[config.mk]
export PLATFORM = asap7
export DESIGN_NAME = control_ajuste_reloj_flat
export DESIGN_NICKNAME = d
export VERILOG_FILES = /design/src/rtl/control_ajuste_reloj_if.sv /design/src/rtl/control_ajuste_reloj.sv /design/src/flat_wrapper.sv
export SDC_FILE = /design/constraint.sdc
export NUM_CORES = 1
export LEC_CHECK = 0
export BUFFER_PORTS_ARGS = -buffer_cell BUFx3_ASAP7_75t_R
export CAP_MARGIN = 0
export CORE_AREA = 2.5 2.5 9.8 10
export CORNER = TC
export CTS_BUF_LIST = BUFx8_ASAP7_75t_R BUFx16f_ASAP7_75t_R
export DETAILED_ROUTE_END_ITERATION = 8
export DIE_AREA = 0 0 12.3 12.5
export GPL_TIMING_DRIVEN = 0
export PLACE_DENSITY_LB_ADDON = 0.1
export SYNTH_ARGS = -nofsm -noshare
export SYNTH_HDL_FRONTEND = slang
export SYNTH_SLANG_ARGS = --single-unit
[constraint.sdc]
# times in ps, capacitances in fF
create_clock -name clk -period 305 [get_ports clk]
set_input_delay 30.5 -clock clk [delete_from_list [all_inputs] [get_ports clk]]
set_output_delay 30.5 -clock clk [all_outputs]
set_load 2 [all_outputs]
[src/rtl/control_ajuste_reloj_if.sv]
// ---------------------------------------------------------------------------
// control_ajuste_reloj_if
// Groups the button/time-base inputs and the edit-control outputs of the
// calendar-clock edit/run controller.
//
// Signals
//   tick       button side -> controller  one-clk centisecond strobe
//   btn_mode   button side -> controller  debounced level, advance edit field
//   btn_inc    button side -> controller  debounced level, increment field
//   btn_exit   button side -> controller  debounced level, return to run
//   stay       controller -> digit chain  run enable, 1 only in RUN
//   add_field  controller -> digit chain  one-hot inc pulse [0]min..[4]year
//   edit_sel   controller -> display      0 RUN, 1 MIN .. 5 YEAR
//   blink      controller -> display      blink phase for selected field
//
// Modports
//   master  drives tick and buttons, observes the controller outputs
//   slave   the controller itself
// ---------------------------------------------------------------------------
interface control_ajuste_reloj_if;
    logic       tick;
    logic       btn_mode;
    logic       btn_inc;
    logic       btn_exit;
    logic       stay;
    logic [4:0] add_field;
    logic [2:0] edit_sel;
    logic       blink;

    modport master (
        output tick, btn_mode, btn_inc, btn_exit,
        input  stay, add_field, edit_sel, blink
    );

    modport slave (
        input  tick, btn_mode, btn_inc, btn_exit,
        output stay, add_field, edit_sel, blink
    );
endinterface

[src/rtl/control_ajuste_reloj.sv]
// ---------------------------------------------------------------------------
// control_ajuste_reloj
// Edit/run controller for the calendar-clock digit chain. Gates the chain's
// run enable, selects the field under edit and issues single-clock increment
// pulses to that field only. Range and carry checks live in the digit modules.
//
// Ports
//   clk   system clock, single domain
//   rst   synchronous reset, active-low (0 = reset)
//   bus   control_ajuste_reloj_if.slave (tick, buttons in; stay, add_field,
//         edit_sel, blink out)
//
// Build option
//   AUTOREPEAT_EN  when defined, holding btn_inc in a set state auto-repeats:
//                  first repeat after HOLD_TICKS ticks, then every
//                  REPEAT_TICKS ticks. When undefined only the rising edge
//                  of btn_inc produces a pulse.
//
// State | meaning
// ------+-------------------------------------------------------------
// RUN   | clock running, stay=1, no field selected
// MIN   | editing minutes, add_field[0]
// HOUR  | editing hours,   add_field[1]
// DAY   | editing day,     add_field[2]
// MON   | editing month,   add_field[3]
// YEAR  | editing year,    add_field[4]
// ---------------------------------------------------------------------------
module control_ajuste_reloj #(
    parameter int CNT_W         = 10,
    parameter int HOLD_TICKS    = 50,
    parameter int REPEAT_TICKS  = 20,
    parameter int TIMEOUT_TICKS = 1000,
    parameter int BLINK_TICKS   = 25
) (
    input logic                  clk,
    input logic                  rst,
    control_ajuste_reloj_if.slave bus
);

    typedef enum logic [2:0] {
        RUN  = 3'd0,
        MIN  = 3'd1,
        HOUR = 3'd2,
        DAY  = 3'd3,
        MON  = 3'd4,
        YEAR = 3'd5
    } stateT;

    localparam logic [CNT_W-1:0] CNT_ONE     = CNT_W'(1);
    localparam logic [CNT_W-1:0] TIMEOUT_END = CNT_W'(TIMEOUT_TICKS);
    localparam logic [CNT_W-1:0] BLINK_LAST  = CNT_W'(BLINK_TICKS - 1);

    // Counters compare with == and never wrap, so every terminal value has
    // to be representable in CNT_W bits.
    if (HOLD_TICKS < 1 || REPEAT_TICKS < 1 || BLINK_TICKS < 1 ||
        TIMEOUT_TICKS < 1 || TIMEOUT_TICKS >= (2 ** CNT_W) ||
        HOLD_TICKS > (2 ** CNT_W) || REPEAT_TICKS > (2 ** CNT_W) ||
        BLINK_TICKS > (2 ** CNT_W)) begin : gBadParams
        $error("control_ajuste_reloj: tick parameter out of range for CNT_W");
    end

    stateT            state;
    stateT            nextState;

    logic             btnModeCur, btnModePrev;
    logic             btnIncCur,  btnIncPrev;
    logic             btnExitCur, btnExitPrev;
    logic             modeEdge, incEdge, exitEdge;

    logic [CNT_W-1:0] toCnt;
    logic [CNT_W-1:0] blinkCnt;
    logic             inSet;
    logic             timeoutHit;
    logic             stateChange;
    logic             repeatFire;

    logic             stayQ, stayNext;
    logic [4:0]       addQ, addNext;
    logic             blinkQ;

    assign modeEdge    = btnModeCur & ~btnModePrev;
    assign incEdge     = btnIncCur  & ~btnIncPrev;
    assign exitEdge    = btnExitCur & ~btnExitPrev;
    assign inSet       = (state != RUN);
    assign timeoutHit  = inSet && (toCnt == TIMEOUT_END);
    assign stateChange = (nextState != state);

    // ---------------------------------------------------------------
    // Button history: one register stage, then a previous-value copy.
    // ---------------------------------------------------------------
    always_ff @(posedge clk) begin
        if (!rst) begin
            btnModeCur  <= 1'b0;
            btnModePrev <= 1'b0;
            btnIncCur   <= 1'b0;
            btnIncPrev  <= 1'b0;
            btnExitCur  <= 1'b0;
            btnExitPrev <= 1'b0;
        end else begin
            btnModeCur  <= bus.btn_mode;
            btnModePrev <= btnModeCur;
            btnIncCur   <= bus.btn_inc;
            btnIncPrev  <= btnIncCur;
            btnExitCur  <= bus.btn_exit;
            btnExitPrev <= btnExitCur;
        end
    end

    // ---------------------------------------------------------------
    // Auto-repeat hold counter
    // ---------------------------------------------------------------
`ifdef AUTOREPEAT_EN
    localparam logic [CNT_W-1:0] HOLD_LAST   = CNT_W'(HOLD_TICKS - 1);
    localparam logic [CNT_W-1:0] REPEAT_LAST = CNT_W'(REPEAT_TICKS - 1);

    logic [CNT_W-1:0] holdCnt;
    logic             repeating;

    // repeating=0 measures the initial hold delay, repeating=1 the
    // interval between subsequent repeats; the counter restarts at each.
    assign repeatFire = inSet && btnIncCur && bus.tick &&
                        (repeating ? (holdCnt == REPEAT_LAST)
                                   : (holdCnt == HOLD_LAST));

    always_ff @(posedge clk) begin
        if (!rst) begin
            holdCnt   <= '0;
            repeating <= 1'b0;
        end else if (!inSet || !btnIncCur || stateChange) begin
            holdCnt   <= '0;
            repeating <= 1'b0;
        end else if (bus.tick) begin
            if (repeatFire) begin
                holdCnt   <= '0;
                repeating <= 1'b1;
            end else begin
                holdCnt   <= holdCnt + CNT_ONE;
            end
        end
    end
`else
    assign repeatFire = 1'b0;
`endif

    // ---------------------------------------------------------------
    // FSM: state register
    // ---------------------------------------------------------------
    always_ff @(posedge clk) begin
        if (!rst) begin
            state <= RUN;
        end else begin
            state <= nextState;
        end
    end

    // ---------------------------------------------------------------
    // FSM: next state. Priority exit > mode > inc; a lower-priority edge
    // arriving in the same cycle is dropped. An increment (edge or repeat)
    // in the timeout cycle restarts the count instead of leaving set mode.
    // ---------------------------------------------------------------
    always_comb begin
        nextState = state;
        if (state == RUN) begin
            if (modeEdge && !exitEdge) begin
                nextState = MIN;
            end
        end else if (exitEdge) begin
            nextState = RUN;
        end else if (modeEdge) begin
            nextState = (state == YEAR) ? RUN : stateT'(state + 3'd1);
        end else if (timeoutHit && !incEdge && !repeatFire) begin
            nextState = RUN;
        end
    end

    // ---------------------------------------------------------------
    // FSM: outputs, computed from the transition so they register in
    // the same edge as the state. No increment on a state change.
    // ---------------------------------------------------------------
    always_comb begin
        stayNext = (nextState == RUN);
        addNext  = 5'b00000;
        if (inSet && !stateChange && (incEdge || repeatFire)) begin
            addNext = 5'b00001 << (state - 3'd1);
        end
    end

    always_ff @(posedge clk) begin
        if (!rst) begin
            stayQ <= 1'b0;
            addQ  <= 5'b00000;
        end else begin
            stayQ <= stayNext;
            addQ  <= addNext;
        end
    end

    // ---------------------------------------------------------------
    // Inactivity timeout: saturates at TIMEOUT_TICKS, restarts on any
    // button edge, on repeat pulses and on entering a state.
    // ---------------------------------------------------------------
    always_ff @(posedge clk) begin
        if (!rst) begin
            toCnt <= '0;
        end else if (!inSet || stateChange || modeEdge || incEdge ||
                     exitEdge || repeatFire) begin
            toCnt <= '0;
        end else if (bus.tick && (toCnt != TIMEOUT_END)) begin
            toCnt <= toCnt + CNT_ONE;
        end
    end

    // ---------------------------------------------------------------
    // Blink: starts visible on entry to every set state, toggles each
    // BLINK_TICKS ticks, held off in RUN.
    // ---------------------------------------------------------------
    always_ff @(posedge clk) begin
        if (!rst) begin
            blinkQ   <= 1'b0;
            blinkCnt <= '0;
        end else if (nextState == RUN) begin
            blinkQ   <= 1'b0;
            blinkCnt <= '0;
        end else if (stateChange) begin
            blinkQ   <= 1'b1;
            blinkCnt <= '0;
        end else if (bus.tick) begin
            if (blinkCnt == BLINK_LAST) begin
                blinkQ   <= ~blinkQ;
                blinkCnt <= '0;
            end else begin
                blinkCnt <= blinkCnt + CNT_ONE;
            end
        end
    end

    assign bus.stay      = stayQ;
    assign bus.add_field = addQ;
    assign bus.edit_sel  = state;
    assign bus.blink     = blinkQ;

endmodule
[src/flat_wrapper.sv]
// flat-port wrapper written by rule: the top's interface ports become plain ports
module control_ajuste_reloj_flat 
#(
    parameter int CNT_W         = 10,
    parameter int HOLD_TICKS    = 50,
    parameter int REPEAT_TICKS  = 20,
    parameter int TIMEOUT_TICKS = 1000,
    parameter int BLINK_TICKS   = 25
)
  (clk, rst, bus_tick, bus_btn_mode, bus_btn_inc, bus_btn_exit, bus_stay, bus_add_field, bus_edit_sel, bus_blink);
  control_ajuste_reloj_if bus_i ();
  input logic clk;
  input logic rst;
  input wire logic [$bits(bus_i.tick)-1:0] bus_tick;
  input wire logic [$bits(bus_i.btn_mode)-1:0] bus_btn_mode;
  input wire logic [$bits(bus_i.btn_inc)-1:0] bus_btn_inc;
  input wire logic [$bits(bus_i.btn_exit)-1:0] bus_btn_exit;
  output wire logic [$bits(bus_i.stay)-1:0] bus_stay;
  output wire logic [$bits(bus_i.add_field)-1:0] bus_add_field;
  output wire logic [$bits(bus_i.edit_sel)-1:0] bus_edit_sel;
  output wire logic [$bits(bus_i.blink)-1:0] bus_blink;
  assign bus_i.tick = bus_tick;
  assign bus_i.btn_mode = bus_btn_mode;
  assign bus_i.btn_inc = bus_btn_inc;
  assign bus_i.btn_exit = bus_btn_exit;
  assign bus_stay = bus_i.stay;
  assign bus_add_field = bus_i.add_field;
  assign bus_edit_sel = bus_i.edit_sel;
  assign bus_blink = bus_i.blink;
  control_ajuste_reloj #(.CNT_W(CNT_W), .HOLD_TICKS(HOLD_TICKS), .REPEAT_TICKS(REPEAT_TICKS), .TIMEOUT_TICKS(TIMEOUT_TICKS), .BLINK_TICKS(BLINK_TICKS)) u_core (.clk(clk), .rst(rst), .bus(bus_i));
endmodule
==> results of run 1 <==
## stage by stage
stage / instance area [µm²] / utilization / cells / hold slack (ps) / power, mW
after floorplan: 23.01 / - / 176 / 36.55 / 0.1604
after global placement: 25.89 / 0.4909 / 245 / 51.90 / 0.1647
after detailed placement: 25.89 / 0.4909 / 245 / 52.11 / 0.1649
after CTS: 27.16 / 0.5149 / 256 / 14.73 / 0.2707
after global routing: 27.16 / 0.5149 / 256 / 15.54 / 0.2769
final: 27.16 / 0.5149 / 256 / 14.52 / 0.2686
## flip-flops by register name (all words and copies together) (netlist names)
name	flops
u_core.blinkCnt	10
u_core.btnExitCur	1
u_core.btnExitPrev	1
u_core.btnIncCur	1
u_core.btnIncPrev	1
u_core.btnModeCur	1
u_core.btnModePrev	1
u_core.bus.add_field	5
u_core.bus.blink	1
u_core.bus.edit_sel	3
u_core.bus.stay	1
u_core.toCnt	10
## critical path, delay by kind of cell, from the launching register on
kind / cells / cell delay, ps
AO/OA/AOI/OAI: 2 / 62
buffers and inverters: 1 / 23
flip-flops: 1 / 63
AND/OR/NAND/NOR: 3 / 144
## Yosys cell counts, drive strengths merged
cell type,number
BUF,4
NAND2,18
AO32,1
OR3,9
NOR2,3
AND3,25
OR2,7
NAND3,1
OAI21,2
OR5,3
AO21,2
INV,20
OR4,7
OA211,2
DFFHQN,36
AND4,4
AND2,18
OA21,4
XNOR2,2
XOR2,3
AND5,4
AOI21,1
## cell type report
cell class	instances	area (µm²)
fill	279	25.59
multi-input combinational	116	11.20
sequential	36	10.50
tap	54	1.575
timing repair buffer	18	1.531
clock buffer	5	0.8748
inverter	20	0.8748
buffer	4	0.4374
clock inverter	3	0.1750
## layer usage
| metal | global-route usage | wire [µm] | vias to the layer above |
|---|---|---|---|
| M1 | - | - | 647 |
| M2 | 0.06774 | 163 | 800 |
| M3 | 0.05807 | 176 | 41 |
| M4 | 0.01616 | 26 | 14 |
| M5 | 0.01461 | 17 | 0 |
| M6 | 0 | 0 | 0 |
| M7 | 0 | 0 | - |
## where the power goes
| part | internal [mW] | switching [mW] |
|---|---|---|
| registers | 0.142 | 0.00114 |
| logic | 0.00874 | 0.00898 |
| clock network | 0.0585 | 0.0490 |
| total | 0.209 | 0.0591 |
## how the worst max path moves through the flow
stage | startpoint | end | slack [ps] | depth (start not counted)
global placement | u_core.toCnt[5]$_SDFFE_PP0P_ | u_core.bus.blink$_SDFFE_PP0P_ | 11 | 6
detailed placement | u_core.toCnt[6]$_SDFFE_PP0P_ | u_core.bus.blink$_SDFFE_PP0P_ | 12 | 6
CTS | u_core.toCnt[6]$_SDFFE_PP0P_ | u_core.toCnt[8]$_SDFFE_PP0P_ | 10 | 7
finish | u_core.toCnt[6]$_SDFFE_PP0P_ | u_core.bus.blink$_SDFFE_PP0P_ | 8 | 6
floorplan | u_core.toCnt[6]$_SDFFE_PP0P_ | u_core.bus.blink$_SDFFE_PP0P_ | 23 | 6
global route | u_core.toCnt[6]$_SDFFE_PP0P_ | u_core.toCnt[8]$_SDFFE_PP0P_ | 2 | 7
## cell families (layout without fill, tap and decap cells)
group | Yosys count | after routing
simple gates | 99 | 99
flops | 36 | 36
buf+inv | 24 | 50
compound gates | 12 | 12
xor+xnor | 5 | 5
## what timing repair did
item                      CTS  global route
hold buffers                3             0
setup buffers               0             0
hold endpoints to repair    3             0
==> summary.md, run 1 <==
| Metric | Value |
|---|---|
| 1st-iter DRT viols | 59 |
| DRC Markers | 0 |
| CTS tree | done |
| Core Region | 52.75 µm² |
| Place WS | 12.07 ps |
| Largest family of logic cells by synthesized area | simple AND/OR/NAND/NOR gates |
| I/O pins | 16 |
| Clk sink count | 36 |
| First drt pass iteration count | 2 |
| Post-synth top area cell | DFFHQNx1 |
| Share of layout cells above drive strength 1 | 0.3267 |
| Crit path launch type | flop |
| Layout Area Growth over Synthesis | 18.06% |
| Layout Skew | 2.397 ps |
| Yosys reg bits | 36 |
| Xor and xnor area share after synthesis | 0.03485 |
| Vias | approximately 1,500 |
| Std-Cell Rows | 27 |
| CP max FO | 8 |
| R2R Path End | u_core.bus.blink$_SDFFE_PP0P_ |
| Tmin final | 297.1 ps |
| Synth Cell Area | 23.01 µm² |
| Rel. slew slack | 0.8073 |
| WHS Endpoint | u_core.toCnt[0]$_SDFFE_PP0P_ |
| Most Frequent Cell on Critical Path | OR4x1 |
| HPWL after detailed placement | 287 µm |
| Lkg Pwr | 25.46 nW |
| Largest vdd supply drop | roughly 0.0025 V |
| WHS Path Cells | 3 |
| Simple-gate portion of the synthesized area | 0.3961 |
| Status | finished, final reports clean |
| GPL Wtd Cong | ~0.52 |
| Max Fclk | 3.366 GHz |
| Synth unique cells | 24 |
| Max Root-Sink Buffers | 2 |
| Post-synthesis compound-gate area fraction | 0.05577 |
| Crit share post-route | 0.9740 |
| Cells along the critical path | OR4x1 > OR4x1 > OR5x1 > BUFx6f > OA21x2 > OA211x2 |
| Ant. Diodes | 0 |
| Final WL | around 380 µm |
| Top cells by area, synth | DFFHQNx1 (46%), AND3x1 (9.5%), AND2x2 (6.8%), NAND2x1 (6.8%), INVx1 (3.8%) |
| Top cell type's share of synthesized area | 0.4563 |
| Grt ovf | 0 |
| Sum Neg Setup Slack | 0 ps |
| Syn Area/Cell | between 0.1 and 0.15 µm² |
| Worst Hold Launch | bus_tick |
| Average wire per standard cell | ~1.5 µm |
| Die X | 12.30 µm |
| H-tree depth | 2 |
| PortBufs | 15 |
| Seq/Total Area, Yosys | 0.4563 |
| First-pass GRT wire length | 636 µm |
| Die Area | 153.8 µm² |
| Worst Path Required | approximately 350 ps |
| Nets | 207 |
| Clock slew at reported path FFs | around 15 ps |
| Die Y | 12.50 µm |
| Most common library cell in the layout ignoring fill and taps | DFFHQNx1 |
| CP peak stage delay | 63 ps |
| RR Startpoint | u_core.toCnt[6]$_SDFFE_PP0P_ |
| Yosys warning count | 1 |
| Max Slew Vio Count | 0 |
| Clock Latency Late Sink | 48 ps |
| Pwr dens | just under 10,000 mW/mm² |
| Total Routing Usage GR | 0.03199 |
| Root Driver | BUFx8 |
| Post-CTS sizing | 0 |
| Max_cap viols | 0 |
| Worst Tran Pin Value | 61.68 ps |
| R2R setup slack | around 8 ps |
| Largest net degree at the start of global routing | 12 |
| Post-Syn Nets | 182 |
| Fin. Hold Viols | 0 |
| Critical path class | flop to flop |
| Crit. End Element | flop |
| Final ANT Viol Nets | 0 |
| Synthesized instance count | 176 |
| Adder-cell share of the synthesized area | 0 |
| Reg2Reg Depth | 6 |
| Hold crit path type | input port to flop |
| Vias in the first global route | 1,470 |
| Initial Utilization | 0.4362 |
| Setup WS post-layout | 7.918 ps |
| Commonest cells after routing, fill and taps aside | DFFHQNx1 (36), AND3x1 (25), INVx1 (21) |
| Unrepaired setup endpoints after global routing | no |
| Vias per cell | a little under 6 |
| CP max-delay cell | DFFHQNx1 |
| CTS Buf Count | 5 |
| Final setup fails | 0 |
| Data arrival time of the critical path | roughly 340 ps |
No activity file was read; power rests on OpenSTA's default activity.
==> run 2: changes to the inputs <==
--- a/config.mk
+++ b/config.mk
@@ -9,11 +9,12 @@
 export CAP_MARGIN = 0
 export CORE_AREA = 2.5 2.5 9.8 10
 export CORNER = TC
-export CTS_BUF_LIST = BUFx8_ASAP7_75t_R BUFx16f_ASAP7_75t_R
+export CTS_BUF_LIST = BUFx4_ASAP7_75t_R
 export DETAILED_ROUTE_END_ITERATION = 8
 export DIE_AREA = 0 0 12.3 12.5
 export GPL_TIMING_DRIVEN = 0
 export PLACE_DENSITY_LB_ADDON = 0.1
+export REMOVE_ABC_BUFFERS = 1
 export SYNTH_ARGS = -nofsm -noshare
 export SYNTH_HDL_FRONTEND = slang
 export SYNTH_SLANG_ARGS = --single-unit
==> summary.md, run 2 (synthesis results as in run 1) <==
| Metric | Value |
|---|---|
| Status | finished, final reports clean |
| CP bufs+invs | 0 |
| Most common library cell in the layout ignoring fill and taps | DFFHQNx1 |
| Place WS | -7.496 ps |
| Ant. Diodes | 0 |
| First drt pass iteration count | 2 |
| Worst Path Required | around 360 ps |
| Core Region | 52.75 µm² |
| Root Driver | BUFx4 |
| Final WL | 373 µm |
| Die Y | 12.50 µm |
| Nets | between 200 and 250 |
| Hold slack | 2.475 ps |
| Final instance area | 26.87 µm² |
| CP max FO | 8 |
| Sum Neg Setup Slack | 0 ps |
| CTS tree | done |
| Clk sink count | 36 |
| 1st-iter DRT viols | 27 |
| Setup WS post-layout | between 4 and 5 ps |
| CP max-delay cell | OR5x2 |
| Vias | 1,480 |
| Data arrival time of the critical path | between 300 and 400 ps |
| Layout Area Growth over Synthesis | 16.79% |
| Fillers | just under 300 |
| DRC Markers | 0 |
| Lkg Pwr | 25.11 nW |
| Crit share post-route | 0.9845 |
| Core Util, Final | 0.5094 |
| HPWL after detailed placement | 285.2 µm |
| H-tree depth | 2 |
| Clock slew at reported path FFs | ~24 ps |
| CP peak stage delay | 71 ps |
| Max Slew Vio Count | 0 |
| R2R setup slack | 5 ps |
| PortBufs | 15 |
| Total power | 241.9 µW |
| CTS Buf Count | 5 |
| GPL Wtd Cong | between 0.5 and 0.6 |
| Layout Skew | 3.142 ps |
| Total Routing Usage GR | 0.03075 |
| Pwr dens | 9003 mW/mm² |
| Worst path top cell family by delay | simple AND/OR/NAND/NOR gates |
| Die X | 12.30 µm |
| Max Root-Sink Buffers | 2 |
| Grt ovf | 0 |
| Crit. End Element | flop |
| Initial Utilization | 0.4362 |
| DP Area | 25.46 µm² |
| Critical path class | flop to flop |
| Rel. slew slack | 0.7947 |
| Largest net degree at the start of global routing | 14 |
| Average wire per standard cell | 1.451 µm |
| First-pass GRT wire length | 614 µm |
| Share of layout cells above drive strength 1 | 0.3448 |
| Post-Layout Cell Count | 257 |
| Crit path launch type | flop |
| Final setup fails | 0 |
| Most Frequent Cell on Critical Path | OR4x1 |
| Clock Latency Late Sink | 56 ps |
| Worst Tran Pin Value | 65.69 ps |
| Max Fclk | ~3.3 GHz |
| Tmin final | 300.3 ps |
| Hold crit path type | input port to flop |
| Vias in the first global route | 1,429 |
| Placed insts | 241 |
| Largest vdd supply drop | 0.002157 V |
| I/O pins | 16 |
| Fin. Hold Viols | 0 |
| Die Area | around 150 µm² |
| Final ANT Viol Nets | 0 |
| Commonest cells after routing, fill and taps aside | DFFHQNx1 (36), AND3x1 (25), INVx1 (20), BUFx3 (20) |
| Vias per cell | 5.759 |
| Cells along the critical path | OR4x1 > OR4x1 > OR5x2 > OA21x2 > OA211x2 |
| Std-Cell Rows | 27 |
| Max_cap viols | 0 |
[run 2: cell count changes in the layout (fill, tap and decap cells not counted), sizes merged]
cell  delta
BUF      +1
[run 2: layout make-up]
type | count | area [µm²] | share of cell area
well taps | 54 | 1.575 | 0.05860
flip-flops and latches | 36 | 10.50 | 0.3907
clock buffers | 5 | 0.5103 | 0.01899
inverters | 20 | 0.8748 | 0.03256
repair buffers | 23 | 1.968 | 0.07325
multi-input cells | 116 | 11.23 | 0.4178
clock inverters | 3 | 0.2187 | 0.008139
[run 2: path summary, 6_finish.rpt]
path	start	to	cells after the start
worst min-delay path	rst	u_core.btnIncPrev$_SDFF_PN0_	2
worst max register to register	u_core.toCnt[7]$_SDFFE_PP0P_	u_core.bus.blink$_SDFFE_PP0P_	5
worst min register to register	u_core.btnIncCur$_SDFF_PN0_	u_core.btnIncPrev$_SDFF_PN0_	2
worst max-delay path	u_core.toCnt[7]$_SDFFE_PP0P_	u_core.bus.blink$_SDFFE_PP0P_	5
[run 2: routing by layer]
layer / global-route usage / wire, µm / share of wire
M7: 0 / 0 / 0
M6: 0 / 0 / 0
M5: 0.01217 / 16 / 0.043
M4: 0.01459 / 21 / 0.056
M3: 0.05847 / 174 / 0.47
M2: 0.06448 / 160 / 0.43
[run 2: timing repair]
action | 4_1_cts | 5_1_grt
gates cloned | 0 | 0
setup endpoints to repair | 11 | 1
resized for setup | 2 | 0
hold endpoints to repair | 3 | 0
hold buffers | 3 | 0
setup buffers | 0 | 5
[run 2: report_power, final]
group          internal, mW  leakage (nW)  total (mW)  switching, mW
clock network        0.0334         0.827      0.0832         0.0497
registers             0.141          7.93       0.142        0.00159
logic               0.00816          16.4      0.0164        0.00824
==> run 3: changes to the inputs <==
--- a/config.mk
+++ b/config.mk
@@ -7,13 +7,14 @@
 export LEC_CHECK = 0
 export BUFFER_PORTS_ARGS = -buffer_cell BUFx3_ASAP7_75t_R
 export CAP_MARGIN = 0
-export CORE_AREA = 2.5 2.5 9.8 10
+export CORE_AREA = 2.5 2.5 8.8 9
 export CORNER = TC
 export CTS_BUF_LIST = BUFx4_ASAP7_75t_R
 export DETAILED_ROUTE_END_ITERATION = 8
-export DIE_AREA = 0 0 12.3 12.5
+export DIE_AREA = 0 0 11.3 11.5
 export GPL_TIMING_DRIVEN = 0
 export PLACE_DENSITY_LB_ADDON = 0.1
+export RECOVER_POWER = 50
 export REMOVE_ABC_BUFFERS = 1
 export SYNTH_ARGS = -nofsm -noshare
 export SYNTH_HDL_FRONTEND = slang
==> summary.md, run 3 (synthesis results as in run 1) <==
| Metric | Value |
|---|---|
| Crit share post-route | 0.9800 |
| Crit. End Element | flop |
| Cells along the critical path | OR4x1 > OR4x1 > OR5x2 > OA21x2 > OA211x2 |
| Clock share of power | 0.351 |
| Final setup fails | 0 |
| Reg2Reg Depth | 5 |
| Critical path class | flop to flop |
| Lkg Pwr | ~23 nW |
| Nets | about 200 |
| Fillers | 201 |
| CP max FO | 8 |
| Vias per cell | 6.193 |
| CP bufs+invs | 0 |
| Commonest cells after routing, fill and taps aside | DFFHQNx1 (36), AND3x1 (25), INVx1 (20) |
| Fin. Hold Viols | 0 |
| First drt pass iteration count | 3 |
| Final ANT Viol Nets | 0 |
| Crit path launch type | flop |
| Vias | 1,511 |
| Place WS | -5.691 ps |
| 1st-iter DRT viols | 40 |
| H-tree depth | 2 |
| DRC Markers | 0 |
| CP endpoint | u_core.bus.blink$_SDFFE_PP0P_ |
| Layout Skew | around 3.2 ps |
| Status | finished, final reports clean |
| Internal power | about 190 µW |
| Std-Cell Rows | 23 |
| Path length in cells of the critical path | 5 |
| Total Routing Usage GR | 0.03599 |
| Die Y | 11.50 µm |
| Hold crit path type | input port to flop |
| Max Fclk | approximately 3.3 GHz |
| Worst path top cell family by delay | simple AND/OR/NAND/NOR gates |
| CTS tree | done |
| Sw Share | 0.2204 |
| Grt ovf | 0 |
| First-pass GRT wire length | 608 µm |
| Die Area | 130.0 µm² |
| Rel. slew slack | 0.7995 |
| Root Driver | BUFx4 |
| Setup WS post-layout | 6.105 ps |
| GPL Wtd Cong | just under 0.5 |
| P_sw | 53.92 µW |
| CP max-delay cell | OR5x2 |
| Die X | 11.30 µm |
| Sequential power share | 0.583 |
| CP peak stage delay | 65 ps |
| I/O pins | 16 |
| Core Region | 38.56 µm² |
| Largest vdd supply drop | 0.003286 V |
| Pwr dens | 9380 mW/mm² |
| Most common library cell in the layout ignoring fill and taps | DFFHQNx1 |
| Most Frequent Cell on Critical Path | OR4x1 |
| Share of layout cells above drive strength 1 | 0.3283 |
| Data arrival time of the critical path | ~350 ps |
| Total power | 244.7 µW |
| Max Root-Sink Buffers | 2 |
| PortBufs | 15 |
| Ant. Diodes | 0 |
| Max Slew Vio Count | 0 |
| Final WL | 361 µm |
| Layout Area Growth over Synthesis | 13.37% |
| Vias in the first global route | 1,463 |
| Unrepaired setup endpoints after global routing | no |
| Clock slew at reported path FFs | 22 ps |
| Gate power share | 0.066 |
| Initial Utilization | 0.5966 |
| Clock Latency Late Sink | 55 ps |
| Tmin final | approximately 300 ps |
| Max_cap viols | 0 |
| Setup Buffers After CTS | 0 |
| RR Startpoint | u_core.toCnt[6]$_SDFFE_PP0P_ |
| Largest net degree at the start of global routing | 14 |
| R2R setup slack | 6 ps |
| Worst Tran Pin Value | 64.16 ps |
| Worst Path Required | between 300 and 400 ps |
| Average wire per standard cell | between 1 and 1.5 µm |
| HPWL after detailed placement | 278.7 µm |
| R2R Path End | u_core.bus.blink$_SDFFE_PP0P_ |
| CTS Buf Count | 5 |
| Clk sink count | 36 |
| Crit path from | u_core.toCnt[6]$_SDFFE_PP0P_ |
[run 3: power groups by stage]
stage | clock (mW) | sequential, mW | combinational (mW)
floorplan | 0 | 0.148 | 0.0112
global placement | 0 | 0.148 | 0.0156
detailed placement | 0 | 0.148 | 0.0158
CTS | 0.0871 | 0.143 | 0.0166
global route | 0.0923 | 0.142 | 0.0170
finish | 0.0860 | 0.143 | 0.0161
[run 3: worst reg2reg max path: stages (launching register included)]
cell      delay [ps]
DFFHQNx1          65
OR4x1             52
OR4x1             41
OR5x2             65
OA21x2            35
OA211x2           36
[run 3: metal layers]
metal  global-route usage  wire (µm)  part of all wire
M7                      0          0                 0
M4                0.02323         34             0.094
M2                0.07080        133              0.37
M6                      0          0                 0
M3                0.06750        175              0.48
M5                0.01553         17             0.047
[run 3: stage by stage]
stage               cells  TNS (ps)  hold WS [ps]  area [µm²]    util
floorplan             172         0         35.31       22.57       -
global placement      233    -3.285         51.91       25.22  0.6541
detailed placement    233    -5.691         52.20       25.22  0.6541
CTS                   244         0         3.923       26.23  0.6802
global route          244         0         2.967       26.08  0.6764
finish                244         0         5.498       26.08  0.6764
[run 3: layout make-up]
type	instances	area, µm²	share of cell area
timing repair buffer	18	1.371	0.05254
multi-input combinational	116	11.23	0.4304
sequential	36	10.50	0.4025
tap	46	1.341	0.05143
clock inverter	1	0.05832	0.002236
inverter	20	0.8748	0.03354
clock buffer	7	0.7144	0.02739
[run 3: how the worst min path moves through the flow]
stage	slack [ps]	cells past startpoint	end	startpoint
final	5	3	u_core.toCnt[0]$_SDFFE_PP0P_	bus_tick
after global routing	3	3	u_core.toCnt[0]$_SDFFE_PP0P_	bus_tick
after CTS	4	3	u_core.toCnt[0]$_SDFFE_PP0P_	bus_tick
after detailed placement	52	2	u_core.btnIncCur$_SDFF_PN0_	bus_btn_inc
after global placement	52	2	u_core.btnExitCur$_SDFF_PN0_	bus_btn_exit
after floorplan	35	2	u_core.bus.stay$_SDFF_PN0_	rst
[run 3: what timing repair did]
| action | in CTS | in global routing |
|---|---|---|
| endpoints found under the hold margin | 3 | 0 |
| resized for setup | 1 | 1 |
| pin swaps | 1 | 0 |
| setup endpoints to repair | 4 | 1 |
| hold buffers | 3 | 0 |
